This run uses the IHP SG13G2 PDK with a modified .lib file. The gates' delay, capacitance and power values were changed, so the results differ from those of the original IHP SG13G2. The other PDK files (.lef, .gds, wire RC) are unchanged.

## config.mk

```make
export PLATFORM = ihp-sg13g2
export DESIGN_NAME = gelato_issue_arbiter
export DESIGN_NICKNAME = d
export VERILOG_FILES = /design/src/rtl/gelato_pkg.sv /design/src/rtl/gelato_rr_picker.sv /design/src/rtl/gelato_issue_arbiter.sv
export SDC_FILE = /design/constraint.sdc
export NUM_CORES = 1
export LEC_CHECK = 0
export ABC_AREA = 1
export ABC_CLOCK_PERIOD_IN_PS = 1700
export BUFFER_PORTS_ARGS = -buffer_cell sg13g2_buf_4
export CORE_MARGIN = 17
export CORE_UTILIZATION = 49
export CTS_CLUSTER_SIZE = 4
export DETAILED_ROUTE_END_ITERATION = 7
export LIB_FILES = /design/modified/sg13g2_stdcell_typ_1p20V_25C.lib
export PLACE_DENSITY = 0.9
export SYNTH_ARGS = -nofsm -noshare
export SYNTH_HDL_FRONTEND = slang
export SYNTH_SLANG_ARGS = --single-unit
```

## constraint.sdc

```tcl
create_clock -name clk -period 1.7 [get_ports clk]
set_input_delay 0.085 -clock clk [delete_from_list [all_inputs] [get_ports clk]]
set_output_delay 0.085 -clock clk [all_outputs]
set_load 0.05 [all_outputs]
```

## src/rtl/gelato_pkg.sv

```systemverilog
// Shared types and constants for the gelato issue path: execution-unit codes
// and the width of the per-unit credit counters.
package gelato_pkg;

   typedef enum logic [1:0] {
      UNIT_MEM     = 2'd0,
      UNIT_COMPUTE = 2'd1,
      UNIT_TENSOR  = 2'd2,
      UNIT_NONE    = 2'd3
   } exec_unit_e;

   localparam int NUM_EXEC_UNITS = 3;
   localparam int CREDIT_W       = 3;

endpackage

```

## src/rtl/gelato_rr_picker.sv

```systemverilog
// Combinational round-robin picker: first set request at or above ptr, wrapping.
// N must be a power of two so the index arithmetic wraps naturally.
module gelato_rr_picker
   import gelato_pkg::*;
#(
   parameter  int N  = 4,
   localparam int PW = $clog2(N)
) (
   input  logic [N-1:0]  req,
   input  logic [PW-1:0] ptr,
   output logic [N-1:0]  gnt,
   output logic [PW-1:0] gnt_idx,
   output logic          any_gnt
);

   logic [PW-1:0] idx;

   always_comb begin
      gnt     = '0;
      gnt_idx = '0;
      any_gnt = 1'b0;
      idx     = '0;
      for (int k = 0; k < N; k++) begin
         idx = ptr + PW'(k);
         if (!any_gnt && req[idx]) begin
            any_gnt      = 1'b1;
            gnt_idx      = idx;
            gnt[idx]     = 1'b1;
         end
      end
   end

endmodule

```

## src/rtl/gelato_issue_arbiter.sv

```systemverilog
// Credit-gated round-robin issue arbiter feeding a one-entry output register.
// Optional perf counters are compiled in with GELATO_ISSUE_PERF_EN.
module gelato_issue_arbiter
   import gelato_pkg::*;
#(
   parameter  int NUM_WARPS       = 4,
   parameter  int INST_WIDTH      = 64,
   parameter  int CREDITS_MEM     = 2,
   parameter  int CREDITS_COMPUTE = 4,
   parameter  int CREDITS_TENSOR  = 1,
   localparam int WARP_ID_WIDTH   = $clog2(NUM_WARPS)
) (
   input  logic                            clk,
   input  logic                            rst_n,
   input  logic                            rdy,
   input  logic [NUM_WARPS-1:0]            warp_valid,
   input  logic [2*NUM_WARPS-1:0]          warp_unit,
   input  logic [INST_WIDTH*NUM_WARPS-1:0] warp_inst,
   output logic [NUM_WARPS-1:0]            warp_grant,
   output logic                            issue_valid,
   input  logic                            issue_ready,
   output logic [WARP_ID_WIDTH-1:0]        issue_warp_id,
   output logic [1:0]                      issue_unit,
   output logic [INST_WIDTH-1:0]           issue_inst,
   input  logic [2:0]                      credit_return,
   output logic [2:0]                      unit_busy
`ifdef GELATO_ISSUE_PERF_EN
   ,
   output logic [31:0]                     perf_issue_count,
   output logic [31:0]                     perf_stall_count
`endif
);

   typedef enum logic {SLOT_EMPTY, SLOT_FULL} slot_state_e;

   slot_state_e              slot_state;
   logic [CREDIT_W-1:0]      credit [NUM_EXEC_UNITS];
   logic [WARP_ID_WIDTH-1:0] rr_ptr;
   logic [WARP_ID_WIDTH-1:0] pick_idx;
   logic [NUM_WARPS-1:0]     eligible;
   logic [NUM_WARPS-1:0]     pick_gnt;
   logic                     pick_any;
   logic                     slot_free;
   logic                     grant_fire;
   logic [3:0]               unit_avail;
   logic [2:0]               unit_take;
   logic [1:0]               grant_unit;
   logic [INST_WIDTH-1:0]    grant_inst;

   function automatic logic [CREDIT_W-1:0] credit_cap(input int u);
      case (u)
         0:       credit_cap = CREDIT_W'(CREDITS_MEM);
         1:       credit_cap = CREDIT_W'(CREDITS_COMPUTE);
         default: credit_cap = CREDIT_W'(CREDITS_TENSOR);
      endcase
   endfunction

   // A same-cycle return makes a drained unit usable; code 3 is never available.
   always_comb begin
      unit_avail = '0;
      for (int u = 0; u < NUM_EXEC_UNITS; u++)
         unit_avail[u] = (credit[u] != '0) || credit_return[u];
   end

   always_comb begin
      eligible = '0;
      for (int i = 0; i < NUM_WARPS; i++)
         eligible[i] = warp_valid[i] && unit_avail[warp_unit[2*i +: 2]];
   end

   gelato_rr_picker #(.N(NUM_WARPS)) u_picker (
      .req     (eligible),
      .ptr     (rr_ptr),
      .gnt     (pick_gnt),
      .gnt_idx (pick_idx),
      .any_gnt (pick_any)
   );

   assign slot_free  = !issue_valid || issue_ready;
   assign grant_fire = rdy && slot_free && pick_any;
   assign warp_grant = grant_fire ? pick_gnt : '0;
   assign grant_unit = warp_unit[{pick_idx, 1'b0} +: 2];

   always_comb begin
      grant_inst = '0;
      for (int i = 0; i < NUM_WARPS; i++)
         if (WARP_ID_WIDTH'(i) == pick_idx)
            grant_inst = warp_inst[i*INST_WIDTH +: INST_WIDTH];
   end

   always_comb begin
      unit_take = '0;
      for (int u = 0; u < NUM_EXEC_UNITS; u++)
         unit_take[u] = grant_fire && (grant_unit == 2'(u));
   end

   always_comb begin
      unit_busy = '0;
      for (int u = 0; u < NUM_EXEC_UNITS; u++)
         unit_busy[u] = (credit[u] == '0);
   end

   // Take plus return on one unit cancels; returns at the cap are dropped.
   always_ff @(posedge clk) begin
      if (!rst_n) begin
         for (int u = 0; u < NUM_EXEC_UNITS; u++)
            credit[u] <= credit_cap(u);
      end else if (rdy) begin
         for (int u = 0; u < NUM_EXEC_UNITS; u++) begin
            if (unit_take[u] && !credit_return[u])
               credit[u] <= credit[u] - CREDIT_W'(1);
            else if (!unit_take[u] && credit_return[u] && credit[u] != credit_cap(u))
               credit[u] <= credit[u] + CREDIT_W'(1);
         end
      end
   end

   always_ff @(posedge clk) begin
      if (!rst_n) begin
         slot_state    <= SLOT_EMPTY;
         issue_valid   <= 1'b0;
         issue_warp_id <= '0;
         issue_unit    <= '0;
         issue_inst    <= '0;
         rr_ptr        <= '0;
      end else if (rdy) begin
         case (slot_state)
            SLOT_EMPTY: begin
               if (grant_fire) begin
                  slot_state  <= SLOT_FULL;
                  issue_valid <= 1'b1;
               end
            end
            default: begin
               if (!grant_fire && issue_ready) begin
                  slot_state  <= SLOT_EMPTY;
                  issue_valid <= 1'b0;
               end
            end
         endcase
         if (grant_fire) begin
            issue_warp_id <= pick_idx;
            issue_unit    <= grant_unit;
            issue_inst    <= grant_inst;
            rr_ptr        <= pick_idx + WARP_ID_WIDTH'(1);
         end
      end
   end

`ifdef GELATO_ISSUE_PERF_EN
   always_ff @(posedge clk) begin
      if (!rst_n) begin
         perf_issue_count <= '0;
         perf_stall_count <= '0;
      end else if (rdy) begin
         if (grant_fire)
            perf_issue_count <= perf_issue_count + 32'd1;
         else if (|warp_valid)
            perf_stall_count <= perf_stall_count + 32'd1;
      end
   end
`endif

endmodule
```

## ihp-sg13g2_excerpts/config.mk

```make
# Some lines of ihp-sg13g2/config.mk
# The design's config.mk overrides what is set with ?=.
export DONT_USE_CELLS += \
sg13g2_lgcp_1 \
sg13g2_sighold \
sg13g2_slgcp_1 \
sg13g2_dfrbp_2
export IO_PLACER_V ?= Metal2
export IO_PLACER_H ?= Metal3
export MIN_ROUTING_LAYER    ?= Metal2
export MAX_ROUTING_LAYER    ?= Metal5
```

## ihp-sg13g2_excerpts/tech.lef

```lef
# Some lines of ihp-sg13g2/lef/sg13g2_tech.lef
LAYER Metal1
  TYPE ROUTING ;
  DIRECTION HORIZONTAL ;
  PITCH 0.42 ;
  WIDTH 0.16 ;
END Metal1
LAYER Metal2
  TYPE ROUTING ;
  DIRECTION VERTICAL ;
  PITCH 0.48 ;
  WIDTH 0.20 ;
END Metal2
LAYER Metal3
  TYPE ROUTING ;
  DIRECTION HORIZONTAL ;
  PITCH 0.42 ;
  WIDTH 0.20 ;
END Metal3
LAYER Metal4
  TYPE ROUTING ;
  DIRECTION VERTICAL ;
  PITCH 0.48 ;
  WIDTH 0.20 ;
END Metal4
LAYER Metal5
  TYPE ROUTING ;
  DIRECTION HORIZONTAL ;
  PITCH 0.42 ;
  WIDTH 0.20 ;
END Metal5
# Some lines of ihp-sg13g2/lef/sg13g2_stdcell.lef
SITE CoreSite
  CLASS CORE ;
  SIZE 0.48 BY 3.78 ;
END CoreSite
```

## ihp-sg13g2_excerpts/setRC.tcl

```tcl
# Some lines of ihp-sg13g2/setRC.tcl
# Resistance in kohm and capacitance in pF, per um of wire. Final timing uses extracted values instead.
set_layer_rc -layer Metal2 -resistance 2.53519E-03 -capacitance 1.69121E-04
set_layer_rc -layer Metal3 -resistance 1.54329E-03 -capacitance 1.82832E-04
set_layer_rc -layer Metal4 -resistance 6.31424E-04 -capacitance 1.66454E-04
set_layer_rc -layer Metal5 -resistance 6.84051E-04 -capacitance 8.57431E-05
set_wire_rc -signal -resistance 2.07259E-03 -capacitance 1.73072E-04
set_wire_rc -clock -resistance 2.48603E-03 -capacitance 1.44812E-04
```

## ihp-sg13g2_excerpts/modified/cells.lib

```liberty
/* Modified .lib (not the original IHP SG13G2 values) */
/* An excerpt, not the whole library; the values are the modified ones that the flow read. It holds,
   for a selection of cell families, the type with the most total area after synthesis (run 1). Some
   cells of the worst setup path after layout (run 1) are included. Delay tables are given for some
   arcs of that path, cut to the rows and columns near its slews and loads. The other tables are
   samples, cut to their first index points. Other cells, attributes and tables are omitted. */
/* /design/modified/sg13g2_stdcell_typ_1p20V_25C.lib (modified) */
library (sg13g2_stdcell_typ_1p20V_25C) {
  delay_model : table_lookup;
  capacitive_load_unit (1,pf);
  leakage_power_unit : "1pW";
  time_unit : "1ns";
  voltage_unit : "1V";
  nom_voltage : 1.2;
  power_lut_template (POWER_7x7ds1) {
    variable_1 : input_transition_time;
    variable_2 : total_output_net_capacitance;
  }
  lu_table_template (TIMING_DELAY_7x7ds1) {
    variable_1 : input_net_transition;
    variable_2 : total_output_net_capacitance;
  }
  power_lut_template (passive_POWER_7x1ds1) {
    variable_1 : input_transition_time;
  }
  cell (sg13g2_a21o_1) {
    area : 12.7008;
    cell_leakage_power : 117.139;
    pin (X) {
      direction : "output";
      function : "((A1*A2)+B1)";
      max_capacitance : 0.3;
      timing () {
        related_pin : "A1";
        timing_sense : positive_unate;
        timing_type : combinational;
        cell_rise (TIMING_DELAY_7x7ds1) {
          index_1 ("0.0186, 0.0966, 0.174");
          index_2 ("0.001, 0.0234, 0.039");
          values ( \
            "0.0638073, 0.119653, 0.154424", \
            "0.092148, 0.148093, 0.182846", \
            "0.112233, 0.169065, 0.203845" \
          );
        }
      }
    }
    pin (A1) {
      direction : "input";
      capacitance : 0.00353285;
    }
    pin (A2) {
      direction : "input";
      capacitance : 0.00364954;
    }
    pin (B1) {
      direction : "input";
      capacitance : 0.00342112;
    }
  }
  cell (sg13g2_buf_2) {
    area : 9.072;
    cell_leakage_power : 107.112;
    pin (X) {
      direction : "output";
      function : "A";
      max_capacitance : 0.6;
    }
    pin (A) {
      direction : "input";
      capacitance : 0.00275022;
    }
  }
  cell (sg13g2_buf_4) {
    area : 14.5152;
    pin (X) {
      direction : "output";
      function : "A";
      max_capacitance : 1.2;
      timing () {
        related_pin : "A";
        timing_sense : positive_unate;
        timing_type : combinational;
        cell_rise (TIMING_DELAY_7x7ds1) {
          index_1 ("0.0186, 0.0966, 0.174");
          index_2 ("0.001, 0.0936, 0.156");
          values ( \
            "0.0566902, 0.117178, 0.152395", \
            "0.0900496, 0.151483, 0.186518", \
            "0.113655, 0.177067, 0.211966" \
          );
        }
      }
    }
    pin (A) {
      direction : "input";
      capacitance : 0.00388726;
    }
  }
  cell (sg13g2_dfrbpq_1) {
    area : 48.9888;
    cell_leakage_power : 439.044;
    pin (Q) {
      direction : "output";
      function : "IQ";
      max_capacitance : 0.3;
      timing () {
        related_pin : "CLK";
        timing_sense : non_unate;
        timing_type : rising_edge;
        cell_fall (TIMING_DELAY_7x7ds1) {
          index_1 ("0.0186, 0.0966, 0.174");
          index_2 ("0.001, 0.0234");
          values ( \
            "0.160456, 0.217483", \
            "0.19957, 0.256727", \
            "0.225864, 0.282991" \
          );
        }
      }
    }
    pin (CLK) {
      direction : "input";
      capacitance : 0.00335131;
      internal_power () {
        rise_power (passive_POWER_7x1ds1) {
          index_1 ("0.0186, 0.0966, 0.174");
          values ( \
            "0.0192214, 0.0185493, 0.0185952" \
          );
        }
      }
    }
    pin (D) {
      direction : "input";
      capacitance : 0.00171774;
    }
    pin (RESET_B) {
      direction : "input";
      capacitance : 0.00615486;
    }
    ff (IQ,IQN) {
      clear : "RESET_B'";
      clocked_on : "CLK";
      next_state : "D";
    }
  }
  cell (sg13g2_inv_1) {
    area : 5.4432;
    cell_leakage_power : 32.7617;
    pin (Y) {
      direction : "output";
      function : "!(A)";
      max_capacitance : 0.3;
    }
    pin (A) {
      direction : "input";
      capacitance : 0.00289612;
    }
  }
  cell (sg13g2_inv_4) {
    area : 10.8864;
    pin (Y) {
      direction : "output";
      function : "!(A)";
      max_capacitance : 1.2;
      timing () {
        related_pin : "A";
        timing_sense : negative_unate;
        timing_type : combinational;
        cell_rise (TIMING_DELAY_7x7ds1) {
          index_1 ("0.0186, 0.0966");
          index_2 ("0.001, 0.0936, 0.156");
          values ( \
            "0.0140364, 0.0709041, 0.107365", \
            "0.0260954, 0.106532, 0.144404" \
          );
        }
      }
    }
    pin (A) {
      direction : "input";
      capacitance : 0.0113333;
    }
  }
  cell (sg13g2_nand2_1) {
    area : 7.2576;
    cell_leakage_power : 75.5584;
    pin (Y) {
      direction : "output";
      function : "!(A*B)";
      max_capacitance : 0.3;
      timing () {
        related_pin : "A";
        timing_sense : negative_unate;
        timing_type : combinational;
        cell_rise (TIMING_DELAY_7x7ds1) {
          index_1 ("0.0186, 0.0966");
          index_2 ("0.001, 0.0234");
          values ( \
            "0.0147667, 0.0564592", \
            "0.0284086, 0.0841834" \
          );
        }
      }
      internal_power () {
        related_pin : "B";
        rise_power (POWER_7x7ds1) {
          index_1 ("0.0186, 0.0966, 0.174");
          index_2 ("0.001, 0.0234");
          values ( \
            "0.00214833, 0.00231082", \
            "0.00198032, 0.00216089", \
            "0.00210844, 0.00209298" \
          );
        }
      }
    }
    pin (A) {
      direction : "input";
      capacitance : 0.00253962;
    }
    pin (B) {
      direction : "input";
      capacitance : 0.00262075;
    }
  }
  cell (sg13g2_nor2_2) {
    area : 10.8864;
    cell_leakage_power : 89.5649;
    pin (Y) {
      direction : "output";
      function : "!(A+B)";
      max_capacitance : 0.3;
      timing () {
        related_pin : "B";
        timing_sense : negative_unate;
        timing_type : combinational;
        cell_rise (TIMING_DELAY_7x7ds1) {
          index_1 ("0.0186, 0.0966");
          index_2 ("0.0234, 0.039, 0.0648");
          values ( \
            "0.102297, 0.149324, 0.226354", \
            "0.137239, 0.185323, 0.262892" \
          );
        }
      }
    }
    pin (A) {
      direction : "input";
      capacitance : 0.00754432;
    }
    pin (B) {
      direction : "input";
      capacitance : 0.00728562;
    }
  }
  cell (sg13g2_o21ai_1) {
    area : 9.072;
    cell_leakage_power : 135.505;
    pin (Y) {
      direction : "output";
      function : "!((A1+A2)*B1)";
      max_capacitance : 0.3;
      timing () {
        related_pin : "A1";
        timing_sense : negative_unate;
        timing_type : combinational;
        cell_rise (TIMING_DELAY_7x7ds1) {
          index_1 ("0.0186, 0.0966");
          index_2 ("0.001, 0.0234, 0.039");
          values ( \
            "0.051468, 0.172193, 0.254858", \
            "0.0734182, 0.197145, 0.280027" \
          );
        }
      }
      internal_power () {
        related_pin : "B1";
        rise_power (POWER_7x7ds1) {
          index_1 ("0.0186, 0.0966");
          index_2 ("0.001, 0.0234, 0.039");
          values ( \
            "0.0017434, 0.00227209, 0.00226424", \
            "0.00158552, 0.00202911, 0.00206923" \
          );
        }
      }
    }
    pin (A1) {
      direction : "input";
      capacitance : 0.00418072;
    }
    pin (A2) {
      direction : "input";
      capacitance : 0.00414234;
    }
    pin (B1) {
      direction : "input";
      capacitance : 0.00397994;
    }
  }
  cell (sg13g2_tiehi) {
    area : 7.2576;
    cell_leakage_power : 36.5816;
    pin (L_HI) {
      direction : "output";
      function : "1";
    }
  }
  cell (sg13g2_xnor2_1) {
    area : 14.5152;
    cell_leakage_power : 198.662;
    pin (Y) {
      direction : "output";
      function : "!(A^B)";
      max_capacitance : 0.3;
      timing () {
        related_pin : "A";
        timing_sense : non_unate;
        timing_type : combinational;
        cell_rise (TIMING_DELAY_7x7ds1) {
          index_1 ("0.0186, 0.0966");
          index_2 ("0.001, 0.0234");
          values ( \
            "0.0484125, 0.165909", \
            "0.0729246, 0.194539" \
          );
        }
      }
    }
    pin (A) {
      direction : "input";
      capacitance : 0.00573423;
    }
    pin (B) {
      direction : "input";
      capacitance : 0.00519008;
    }
  }
}
```

Results with the modified .lib:
# == The excerpt's cells in the synthesized netlist (run 1) ==
# synth_cell_usage
lib_cell,n,total_area_um2
dfrbpq_1,81,3968.1
nand2_1,338,2453.1
o21ai_1,143,1297.3
inv_1,172,936.2
buf_2,26,235.9
buf_4,3,43.5
xnor2_1,3,43.5
a21o_1,3,38.1
nor2_2,3,32.7
inv_4,2,21.8
tiehi,1,7.3
other types (8),199,1936.0
total,974,11013.4

# == Slew, load and delay along the final worst setup path (run 1) ==
# With extracted wires. A load is pins plus wire; the timer also models wire resistance, so a delay can differ from the table's value at that load.
# layout_launch
kind,register -> output
launch_clock_arrival_ns,0.2350
# layout_path_arcs
lib_cell,arc,edges,input_wire_delay_ns,input_slew_ns,load_pF,cell_delay_ns,out_arrival_ns
dfrbpq_1,CLK -> Q,rise -> fall,0.0000,0.0223,0.0170,0.2030,0.4380
nor2_2,B -> Y,fall -> rise,0.0001,0.0626,0.0243,0.1245,0.5627
nand4_1,A -> Y,rise -> fall,0.0003,0.1207,0.0054,0.0819,0.6450
nand2_1,A -> Y,fall -> rise,0.0000,0.0692,0.0064,0.0358,0.6808
inv_2,A -> Y,rise -> fall,0.0000,0.0286,0.0061,0.0218,0.7026
nand3_1,A -> Y,fall -> rise,0.0000,0.0141,0.0112,0.0343,0.7369
nand2_2,A -> Y,rise -> fall,0.0001,0.0435,0.0098,0.0357,0.7727
nand2_2,A -> Y,fall -> rise,0.0001,0.0329,0.0130,0.0275,0.8003
nand2_2,B -> Y,rise -> fall,0.0001,0.0261,0.0211,0.0520,0.8524
inv_4,A -> Y,fall -> rise,0.0002,0.0481,0.0117,0.0262,0.8788
nand3_1,B -> Y,rise -> fall,0.0000,0.0203,0.0120,0.0780,0.9568
nand2_1,A -> Y,fall -> rise,0.0001,0.0788,0.0036,0.0315,0.9885
nand2_1,A -> Y,rise -> fall,0.0000,0.0239,0.0055,0.0331,1.0216
nand2_2,A -> Y,fall -> rise,0.0000,0.0285,0.0306,0.0438,1.0655
nand2_2,A -> Y,rise -> fall,0.0003,0.0488,0.0140,0.0433,1.1090
inv_4,A -> Y,fall -> rise,0.0002,0.0366,0.0576,0.0543,1.1635
buf_4,A -> X,rise -> rise,0.0005,0.0567,0.0298,0.0918,1.2558
buf_2,A -> X,rise -> rise,0.0002,0.0369,0.0370,0.0955,1.3515
nand2_1,A -> Y,rise -> fall,0.0012,0.0676,0.0036,0.0370,1.3897
inv_1,A -> Y,fall -> rise,0.0000,0.0267,0.0058,0.0310,1.4207
buf_4,A -> X,rise -> rise,0.0001,0.0270,0.0543,0.0944,1.5152
# layout_path_end
arrival_ns,1.5164
required_time_ns,1.6150
path_slack_ns,0.0986

Results with the modified .lib:
==> results.tsv, run 1 <==
stage	metric	value	unit
clock_network	cts_tree	built	
layout	final_cells	1477	
placement	detailed_place_hpwl	30.27	mm
logic_synthesis	seq_area_frac_synth	36.03	%
grt	grt_pass1_vias	7637	
critical_path	worstSetupStartpoint	credit[1][0]$_SDFFCE_PN0P_	
hold_path	hp-start	warp_inst[52]	
timing	grt_setup_unrepaired	yes	
timing	slew_viol_final	0	
timing	hold_ws	0.07574	ns
critical_path	cp_max_fo	8	
critical_path	reg2reg_depth	24	
outcome	status	finished with violations	
critical_path	rr_startpoint	credit[1][0]$_SDFFCE_PN0P_	
placement	placedInstanceArea	16820	um2
critical_path	critPathRequiredTime	1.62	ns
route	avgRoutedWirePerCell	24.43	um
logic_synthesis	syn_inst	974	
timing	drv_fanout	1	
grt	grt_pass1_wl	53.37	mm
die	die_y	183.9	um
critical_path	path_depth	20	
clock_network	h-tree-depth	4	
route	dr.pass1.iters	4	
grt	grt_max_degree	17	
critical_path	endpoint_kind	output pin	
die	initial_utilization	50.05	%
die	die-area	33830	um2
logic_synthesis	synthDistinctLibCells	19	
layout	syn_to_final_growth	62.96	%
route	drt_iter0_markers	470	
critical_path	cp_slowest_cell	dfrbpq_1	
placement	gp_congestion	0.6259	
logic_synthesis	mappedNetlistArea	11010	um2
power	ir_drop	23190	uV
grt	grt.total_usage	14.01	%
timing	tightest_slew	0.1966	ns
timing	relSlewSlack	92.16	%
logic_synthesis	ys_warn_count	1	
route	metal3WireLength	15.42	mm
route	wirelength_metal2	18.43	mm
critical_path	path_cells	nor2_2, nand4_1, nand2_1, inv_2, nand3_1, nand2_2, nand2_2, nand2_2, inv_4, nand3_1, nand2_1, nand2_1, nand2_2, nand2_2, inv_4, buf_4, buf_2, nand2_1, inv_1, buf_4	
placement	port_buffers	350	
critical_path	critPathKind	register to output pin	
timing	worst_slack	0.09859	ns
route	final_antenna_net_count	0	
layout	fin_area	17950	um2
die	tapCellCount	0	
logic_synthesis	ys_ff_latch	81	
power	powerDensity	913.4	nW/um2
critical_path	rrSetupSlack	0.15	ns
placement	post-place-cells	1435	
timing	min_period_over_period	94.20	%
power	power.total	16.39	mW
grt	grt_remaining_overflow	0	
die	placeableCoreArea	22010	um2
route	drc	0	
die	rows	39	
clock_network	cts_root_buffer	buf_8	
layout	n_fill_cell	955	
timing	max_freq	624.5	MHz
clock_network	clk_path_buf_depth	2	
timing	tns	0	ns
critical_path	path_buf_inv	7	
outcome	violations	fanout limit	
die	die_x	183.9	um
route	avgViaCountPerCell	5.349	
grt	grt_antenna_before_repair	0	
clock_network	cts_buffers	17	
route	dr_total_vias	7900	
clock_network	clock-sinks	81	
critical_path	arrival	1.52	ns
die	num_io_pins	351	
timing	period_minus_slack	1.601	ns
route	routed_wirelength	36.08	mm
placement	pre_cts_ws	0.1021	ns
hold_path	whs_path_depth	5	
layout	final_common_cell	buf_4	
critical_path	cp_slowest_stage_delay	0.20	ns
critical_path	crit_family	simple AND/OR/NAND/NOR gates	
layout	fin_nets	1739	
run	cap_violations	0	
timing	setup_viol	0	
timing	finalHoldViolations	0	
critical_path	start_kind	register	
critical_path	cp_common_cell	nand2_2	
clock_network	clock_latency	0.24	ns
hold_path	hold_class	input port to register	
layout	post-route-util	81.56	%
layout	diodes	0	
layout	final_cell_mix	368 x buf_4, 338 x nand2_1, 171 x inv_1	
layout	drive_above_1_share	30.33	%
logic_synthesis	synth.avg_cell_area	11.31	um2
power	power_leakage	285.1	nW
route	metal4_length	2.203	mm
clock_network	clk_pin_slew_worst_paths	0.02	ns
timing	fin_worst_skew	0.006650	ns
==> metal layers <==
metal,global-route usage (%),part of all wire (%)
Metal5,0,0.042
Metal2,36.09,51
Metal4,0.4252,6.1
Metal3,21.25,43
==> worst register-to-register path, stage delays in order, from the launching register on <==
cell	delay, ns
dfrbpq_1	0.20
nor2_2	0.12
nand4_1	0.08
nand2_1	0.04
inv_2	0.02
nand3_1	0.03
nand2_2	0.04
nand2_2	0.03
nand2_2	0.05
inv_4	0.03
nand4_1	0.06
nand3_1	0.06
buf_8	0.07
inv_4	0.03
nand2_2	0.03
inv_2	0.06
nand2_2	0.03
nand2_1	0.04
nor2_2	0.07
nand2_2	0.05
nand2_2	0.04
nand3_1	0.12
nand3_1	0.05
nand3_1	0.05
inv_1	0.02
==> power by group <==
part,switching [mW],internal (mW),total [mW]
Combinational,4.37,2.97,7.34
Clock,0.734,2.08,2.81
Sequential,0.279,5.97,6.25
==> worst paths after layout <==
check | to
worst max-delay path | warp_grant[3]
worst min-delay path | issue_inst[52]$_SDFFE_PN0P_
worst max register to register | credit[0][2]$_SDFFCE_PN0P_
worst min register to register | credit[1][1]$_SDFFCE_PN0P_
==> state kept, by name, summed over array words and instances (netlist names) <==
signal,flops
issue_inst,64
issue_valid,1
slot_state,1
issue_unit,2
rr_ptr,2
issue_warp_id,2
credit,9
==> synth_stat cells <==
| library cell | n | area, um2 |
|---|---|---|
| a21o_1 | 3 | 38.10 |
| nand4_1 | 81 | 881.8 |
| buf_2 | 26 | 235.9 |
| buf_1 | 24 | 174.2 |
| xnor2_1 | 3 | 43.55 |
| nand3_1 | 42 | 381.0 |
| nand2_1 | 338 | 2453 |
| nand2b_1 | 13 | 117.9 |
| buf_4 | 3 | 43.55 |
| o21ai_1 | 143 | 1297 |
| inv_4 | 2 | 21.77 |
| inv_2 | 15 | 108.9 |
| buf_8 | 2 | 47.17 |
| nor2_1 | 4 | 29.03 |
| nand2_2 | 18 | 196.0 |
| inv_1 | 172 | 936.2 |
| tiehi | 1 | 7.258 |
| dfrbpq_1 | 81 | 3968 |
| nor2_2 | 3 | 32.66 |
==> logic make-up after synthesis <==
family / Yosys count / share of synthesized area [%]
simple gates: 499 / 37.15
xor+xnor: 3 / 0.3954
other cells: 1 / 0.06590
buf+inv: 244 / 14.23
flops: 81 / 36.03
compound gates: 146 / 12.13
==> cell type report <==
cell class | count | area [um2] | share of cell area, %
Clock buffer | 32 | 967.1 | 5.388
Inverter | 189 | 1072 | 5.975
Multi-Input combinational cell | 648 | 5474 | 30.50
Sequential cell | 81 | 3977 | 22.16
Tie cell | 81 | 587.9 | 3.275
Timing Repair Buffer | 446 | 5870 | 32.70
==> timing repair <==
item                                    in CTS  in global routing
gates cloned                                 0                  0
endpoints found under the hold margin        1                  0
setup buffers                                2                  7
endpoints found under the setup margin       1                 69
hold buffers                                 1                  0
gates resized for setup                      2                 21
pin swaps                                    1                  3
Note: power is estimated with default switching activity, not from simulation.
==> run 2: changes to the inputs <==
--- a/config.mk
+++ b/config.mk
@@ -5,15 +5,17 @@
 export SDC_FILE = /design/constraint.sdc
 export NUM_CORES = 1
 export LEC_CHECK = 0
-export ABC_AREA = 1
+export ABC_AREA = 0
 export ABC_CLOCK_PERIOD_IN_PS = 1700
 export BUFFER_PORTS_ARGS = -buffer_cell sg13g2_buf_4
+export CELL_PAD_IN_SITES_DETAIL_PLACEMENT = 1
+export CELL_PAD_IN_SITES_GLOBAL_PLACEMENT = 1
 export CORE_MARGIN = 17
-export CORE_UTILIZATION = 49
+export CORE_UTILIZATION = 35
 export CTS_CLUSTER_SIZE = 4
 export DETAILED_ROUTE_END_ITERATION = 7
 export LIB_FILES = /design/modified/sg13g2_stdcell_typ_1p20V_25C.lib
-export PLACE_DENSITY = 0.9
+export PLACE_DENSITY = 0.89
 export SYNTH_ARGS = -nofsm -noshare
 export SYNTH_HDL_FRONTEND = slang
 export SYNTH_SLANG_ARGS = --single-unit
Results with the modified .lib:
==> results.tsv, run 2 <==
stage	metric	value	unit	change
logic_synthesis	synth_flop_cell	dfrbpq_1		
timing	tightest_slew	0.2976	ns	+0.1010 ns
route	dr.pass1.iters	5		+1
layout	fin_area	18260	um2	+1.7%
placement	placedInstanceArea	16270	um2	-3.3%
clock_network	cts_root_buffer	buf_8		
timing	fin_worst_skew	0.01135	ns	+0.004697 ns
critical_path	r2r_end	issue_inst[2]$_SDFFE_PN0P_		
layout	post-route-util	64.42	%	-17 points
clock_network	clk_pin_slew_worst_paths	0.02	ns	about the same
placement	port_buffers	350		unchanged
grt	grt_pass1_wl	57.37	mm	+7.5%
timing	grt_setup_unrepaired	yes		
timing	period_minus_slack	1.721	ns	+0.1198 ns
critical_path	worstSetupStartpoint	credit[2][0]$_DFFE_PP_		
logic_synthesis	synth.avg_cell_area	15.67	um2	+39%
critical_path	crit_family	compound AO/OA/AOI/OAI gates		
die	num_io_pins	351		unchanged
grt	grt_pass1_vias	7291		-4.5%
placement	gp_congestion	0.6175		-1.3%
layout	top_regs	issue_inst x64, credit x9		
die	tapCellCount	0		unchanged
critical_path	arrival	1.83	ns	+0.31 ns
clock_network	clock-sinks	81		unchanged
clock_network	clk_path_buf_depth	2		unchanged
logic_synthesis	seq_area_frac_synth	38.84	%	+2.8 points
critical_path	path_buf_inv	7		unchanged
clock_network	cts_tree	built		
logic_synthesis	synthDistinctLibCells	35		+16
timing	relSlewSlack	88.13	%	-4.0 points
critical_path	start_kind	register		
timing	slew_viol_final	0		unchanged
die	die-area	41970	um2	+24%
layout	final_cell_mix	375 x buf_4, 85 x buf_1, 81 x tiehi		
timing	min_period_over_period	101.2	%	+7.0 points
logic_synthesis	yosys-top-cells-count	81 x dfrbpq_1, 78 x mux2_1, 77 x a21oi_1		
clock_network	cts_buffers	17		unchanged
critical_path	rr_startpoint	credit[2][0]$_DFFE_PP_		
logic_synthesis	ys_warn_count	1		unchanged
layout	regMostFlops	issue_inst		
critical_path	critPathRequiredTime	1.81	ns	+0.19 ns
logic_synthesis	synth.most_common_cell	dfrbpq_1		
logic_synthesis	mappedNetlistArea	10220	um2	-7.2%
run	cap_violations	0		unchanged
critical_path	critPathKind	register to register		
critical_path	cp_slowest_stage_delay	0.24	ns	+0.04 ns
logic_synthesis	syn_inst	652		-33%
layout	syn_to_final_growth	78.66	%	
power	ir_drop	10730	uV	-54%
route	dr_total_vias	7286		-7.8%
route	final_antenna_net_count	0		unchanged
logic_synthesis	ys_ff_latch	81		unchanged
critical_path	cp_slowest_cell	or4_1		
grt	grt.total_usage	12.41	%	-1.6 points
timing	setup_viol	3		+3
grt	grt_max_degree	17		unchanged
timing	drv_fanout	1		unchanged
outcome	status	finished with violations		
route	routed_wirelength	44.12	mm	+22%
logic_synthesis	synth_top_area_cell	dfrbpq_1		
clock_network	h-tree-depth	4		unchanged
logic_synthesis	synth_top_area_share	38.84	%	+2.8 points
logic_synthesis	ys_top_cells_by_area	dfrbpq_1 39%, mux2_1 14%, a21oi_1 6.8%		
critical_path	reg2reg_depth	16		-33%
layout	fin_nets	1464		-16%
critical_path	path_depth	16		-20%
timing	hold_ws	0.02718	ns	-0.04856 ns
timing	finalHoldViolations	0		unchanged
critical_path	crit_end	issue_inst[2]$_SDFFE_PN0P_		
power	power_leakage	442.0	nW	+55%
placement	detailed_place_hpwl	33.16	mm	+9.5%
power	power.total	10.93	mW	-33%
clock_network	clock_latency	0.25	ns	about the same
die	rows	44		+13%
critical_path	cp_max_fo	7		-1
die	die_x	204.9	um	+11%
die	die_y	204.9	um	+11%
critical_path	endpoint_kind	register		
power	powerDensity	598.8	nW/um2	-34%
die	initial_utilization	36.06	%	-14 points
critical_path	cp_common_cell	buf_8		
timing	worst_slack	-0.02124	ns	-0.1198 ns
layout	n_fill_cell	1824		+91%
die	placeableCoreArea	28340	um2	+29%
outcome	violations	fanout limit, setup timing		
hold_path	hold_class	input port to register		
layout	drive_above_1_share	41.60	%	+11 points
timing	max_freq	581.0	MHz	-7.0%
route	drt_iter0_markers	459		-2.3%
grt	grt_antenna_before_repair	0		unchanged
critical_path	rrSetupSlack	-0.02	ns	-0.17 ns
layout	final_common_cell	buf_4		
critical_path	path_cells	or4_1, buf_8, a22oi_1, buf_2, a21oi_2, a21oi_2, o21ai_1, a22oi_1, buf_8, buf_8, buf_16, buf_16, buf_8, mux2_1, a22oi_1, o21ai_1		
layout	largest_register_ffs	64		unchanged
route	avgViaCountPerCell	6.062		+13%
layout	diodes	0		unchanged
route	avgRoutedWirePerCell	36.70	um	+50%
grt	grt_remaining_overflow	0		unchanged
route	drc	0		unchanged
[run 2: changes by cell type after synthesis, sizes merged, moves of 36 or more]
cell	before	now
a21oi	0	79
mux2	0	78
a221oi	0	36
nand4	81	15
nand2	356	53
inv	189	15
o21ai	143	76
[run 2: kinds of logic (layout without fill, tap and decap cells)]
kind of cell           after synthesis  count (layout)  share of synthesized area [%]
AO/OA/AOI/OAI                      229             229                          23.07
AND/OR/NAND/NOR                    179             179                          16.07
buffers and inverters               82             552                          7.814
flip-flops                          81              81                          38.84
multiplexers                        78              78                          13.85
XOR/XNOR                             2               2                         0.2841
other                                1              81                        0.07103
[run 2: power by group]
group	switching [mW]	internal, mW	total, mW
Combinational	1.44	1.52	2.96
Sequential	0.114	5.02	5.13
Clock	0.765	2.08	2.85
Total	2.32	8.61	10.9
[run 2: area by class of cell]
class                      instances  area [um2]  area share [%]
timing repair buffer             505        7018           38.44
multi-input combinational        488        5632           30.85
sequential                        81        3970           21.75
clock buffer                      32       967.1           5.297
tie                               81       587.9           3.220
inverter                          15       81.65          0.4472
[run 2: worst reg2reg max path, stage delays in order (launching register included)]
cell	delay, ns
dfrbpq_1	0.19
or4_1	0.24
buf_8	0.08
a22oi_1	0.06
buf_2	0.09
a21oi_2	0.08
a21oi_2	0.06
o21ai_1	0.06
a22oi_1	0.13
buf_8	0.10
buf_8	0.06
buf_16	0.06
buf_16	0.06
buf_8	0.06
mux2_1	0.11
a22oi_1	0.10
o21ai_1	0.06
[run 2: metal layers]
| layer | vias to the layer above | GRT usage, % | wire, um |
|---|---|---|---|
| Metal1 | 3478 | - | - |
| Metal2 | 3566 | 33.19 | 25180 |
| Metal3 | 238 | 18.02 | 17140 |
| Metal4 | 4 | 0.1586 | 1789 |
| Metal5 | - | 0 | 8 |
[run 2: repair_timing]
item / in CTS / in global routing
hold buffers: 0 / 1
setup buffers: 15 / 28
pin swaps: 12 / 30
endpoints found under the setup margin: 68 / 70
endpoints found under the hold margin: 0 / 1
gates cloned: 0 / 0
resized for setup: 14 / 86
[run 2: worst min path at each step]
stage	startpoint	depth (start not counted)	slack, ns	end
global placement	warp_inst[167]	3	0.26	issue_inst[39]$_SDFFE_PN0P_
finish	warp_inst[151]	3	0.03	issue_inst[23]$_SDFFE_PN0P_
CTS	warp_inst[176]	3	0.01	issue_inst[48]$_SDFFE_PN0P_
floorplan	warp_inst[144]	2	0.21	issue_inst[16]$_SDFFE_PN0P_
detailed placement	warp_inst[176]	3	0.27	issue_inst[48]$_SDFFE_PN0P_
global route	warp_inst[146]	3	-0.002	issue_inst[18]$_SDFFE_PN0P_
[run 2: metrics by stage]
| step | instances | setup slack, ns | TNS, ns |
|---|---|---|---|
| floorplan | 732 | 0.08465 | 0 |
| CTS | 1174 | -0.001734 | -0.001734 |
| global route | 1202 | -0.1389 | -3.369 |
| finish | 1202 | -0.02124 | -0.04399 |
| global placement | 1127 | 0.01049 | 0 |
| detailed placement | 1127 | -0.06624 | -0.5213 |
==> run 3: changes to the inputs <==
--- a/config.mk
+++ b/config.mk
@@ -6,16 +6,16 @@
 export NUM_CORES = 1
 export LEC_CHECK = 0
 export ABC_AREA = 0
-export ABC_CLOCK_PERIOD_IN_PS = 1700
+export ABC_CLOCK_PERIOD_IN_PS = 1500
 export BUFFER_PORTS_ARGS = -buffer_cell sg13g2_buf_4
 export CELL_PAD_IN_SITES_DETAIL_PLACEMENT = 1
 export CELL_PAD_IN_SITES_GLOBAL_PLACEMENT = 1
 export CORE_MARGIN = 17
-export CORE_UTILIZATION = 35
+export CORE_UTILIZATION = 32
 export CTS_CLUSTER_SIZE = 4
 export DETAILED_ROUTE_END_ITERATION = 7
 export LIB_FILES = /design/modified/sg13g2_stdcell_typ_1p20V_25C.lib
-export PLACE_DENSITY = 0.89
+export PLACE_DENSITY = 0.91
 export SYNTH_ARGS = -nofsm -noshare
 export SYNTH_HDL_FRONTEND = slang
 export SYNTH_SLANG_ARGS = --single-unit
==> constraint.sdc (replaced) <==
create_clock -name clk -period 1.5 [get_ports clk]
set_input_delay 0.075 -clock clk [delete_from_list [all_inputs] [get_ports clk]]
set_output_delay 0.075 -clock clk [all_outputs]
set_load 0.05 [all_outputs]
Results with the modified .lib:
==> results.tsv, run 3 (synthesized netlist as in run 2, its figures left out) <==
stage	metric	value	unit	change
timing	setup_viol	81		+78
critical_path	endpoint_kind	register		
grt	grt_antenna_before_repair	0		unchanged
layout	fin_nets	1541		+5.3%
die	placeableCoreArea	30960	um2	+9.3%
grt	grt_pass1_wl	60.69	mm	+5.8%
die	rows	46		+4.5%
route	dr_total_vias	7744		+6.3%
critical_path	critPathKind	register to register		
placement	detailed_place_hpwl	34.58	mm	+4.3%
die	die_x	212.7	um	+3.8%
timing	max_freq	561.0	MHz	-3.4%
timing	period_minus_slack	1.782	ns	+0.06120 ns
route	routed_wirelength	47.28	mm	+7.2%
die	num_io_pins	351		unchanged
layout	fin_area	19610	um2	+7.4%
timing	grt_setup_unrepaired	yes		
layout	drive_above_1_share	41.99	%	+0.39 points
critical_path	start_kind	register		
hold_path	hold_class	input port to register		
clock_network	cts_buffers	17		unchanged
power	ir_drop	22430	uV	+110%
placement	port_buffers	350		unchanged
power	power_leakage	501.3	nW	+13%
clock_network	clk_path_buf_depth	2		unchanged
critical_path	critPathRequiredTime	1.60	ns	-0.21 ns
clock_network	h-tree-depth	4		unchanged
run	cap_violations	0		unchanged
die	initial_utilization	33.00	%	-3.1 points
die	die-area	45240	um2	+7.8%
critical_path	cp_max_fo	4		-3
outcome	violations	fanout limit, setup timing		
critical_path	arrival	1.89	ns	+0.06 ns
timing	drv_fanout	1		unchanged
timing	finalHoldViolations	0		unchanged
timing	hold_ws	0.01807	ns	-0.009107 ns
grt	grt_max_degree	17		unchanged
route	final_antenna_net_count	0		unchanged
route	dr.pass1.iters	5		unchanged
layout	diodes	0		unchanged
power	powerDensity	654.7	nW/um2	+9.3%
clock_network	clk_pin_slew_worst_paths	0.02	ns	about the same
route	drt_iter0_markers	517		+13%
clock_network	clock_latency	0.24	ns	about the same
critical_path	rrSetupSlack	-0.28	ns	-0.26 ns
route	avgRoutedWirePerCell	36.97	um	+0.72%
die	die_y	212.7	um	+3.8%
power	power.total	12.84	mW	+17%
timing	min_period_over_period	118.8	%	+18 points
grt	grt_remaining_overflow	0		unchanged
layout	syn_to_final_growth	91.90	%	
layout	final_cell_mix	376 x buf_4, 118 x buf_1, 81 x tiehi		
timing	slew_viol_final	0		unchanged
timing	fin_worst_skew	0.009368	ns	-0.001980 ns
timing	tightest_slew	0.2350	ns	-0.06260 ns
clock_network	cts_tree	built		
placement	placedInstanceArea	16980	um2	+4.3%
die	tapCellCount	0		unchanged
clock_network	cts_root_buffer	buf_8		
route	avgViaCountPerCell	6.055		-0.11%
layout	n_fill_cell	1992		+9.2%
placement	gp_congestion	0.6244		+1.1%
layout	top_regs	issue_inst x64, credit x9		
layout	final_common_cell	buf_4		
grt	grt.total_usage	12.09	%	-0.33 points
route	drc	0		unchanged
layout	regMostFlops	issue_inst		
clock_network	clock-sinks	81		unchanged
layout	largest_register_ffs	64		unchanged
timing	worst_slack	-0.2824	ns	-0.2612 ns
outcome	status	finished with violations		
timing	relSlewSlack	90.63	%	+2.5 points
grt	grt_pass1_vias	7633		+4.7%
==> run 3: cell types whose count changed in the layout (fill, tap and decap cells not counted), moves of 4 or more <==
cell,before,now
buf_16,24,34
dlygate4sd3_1,1,5
buf_2,28,34
nor2b_1,29,25
nor2b_2,1,5
nand2_2,15,4
buf_1,85,118
buf_8,24,47
nand2_1,38,49
==> run 3: repair_timing <==
action	4_1_cts	5_1_grt
setup endpoints to repair	81	84
hold buffers	5	0
gates resized for setup	55	72
endpoints found under the hold margin	6	0
setup buffers	54	42
pin swaps	34	50
==> run 3: cell type report <==
type,count,area [um2],area share (%)
Timing Repair Buffer,582,8388,42.77
Sequential cell,81,3970,20.24
Clock buffer,32,967.1,4.932
Tie cell,81,587.9,2.998
Multi-Input combinational cell,488,5614,28.63
Inverter,15,83.46,0.4256
==> run 3: per-stage QoR <==
stage	util, %	setup WS [ns]	cells	setup TNS (ns)
floorplan	-	-0.03657	732	-0.3050
global route	63.33	-0.3995	1279	-26.54
finish	63.33	-0.2824	1279	-17.44
global placement	54.81	-0.1250	1170	-5.723
CTS	60.52	-0.2308	1253	-10.38
detailed placement	54.83	-0.2509	1171	-8.852
==> run 3: per-layer routing <==
layer	track usage, %	up-vias	routed length [um]
Metal4	0.8789	0	2760
Metal1	-	3643	-
Metal5	0	-	0
Metal2	32.46	3787	27130
Metal3	16.85	314	17400
==> run 3: worst paths after layout <==
kind                                   start  depth (start not counted)                           to
hold / removal                warp_inst[152]                          3  issue_inst[24]$_SDFFE_PN0P_
hold reg to reg      slot_state$_SDFFE_PN0P_                          2      slot_state$_SDFFE_PN0P_
setup reg to reg  credit[0][1]$_SDFFCE_PN1P_                         14       credit[2][1]$_DFFE_PP_
setup / recovery  credit[0][1]$_SDFFCE_PN1P_                         14       credit[2][1]$_DFFE_PP_
==> run 3: report_power, final <==
part | internal [mW] | switching (mW) | total [mW]
clock network | 2.36 | 0.865 | 3.22
registers | 5.69 | 0.126 | 5.81
logic | 2.08 | 1.72 | 3.81
==> run 3: worst max-delay path, cell delays in order (launching register included) <==
cell      delay, ns
dfrbpq_2       0.19
or4_1          0.26
buf_1          0.08
nand4_1        0.03
nand3_1        0.12
buf_4          0.11
buf_8          0.06
buf_1          0.05
o21ai_1        0.17
nand3b_1       0.11
and4_2         0.15
nor3_2         0.09
buf_2          0.09
xnor2_1        0.06
o21ai_1        0.08
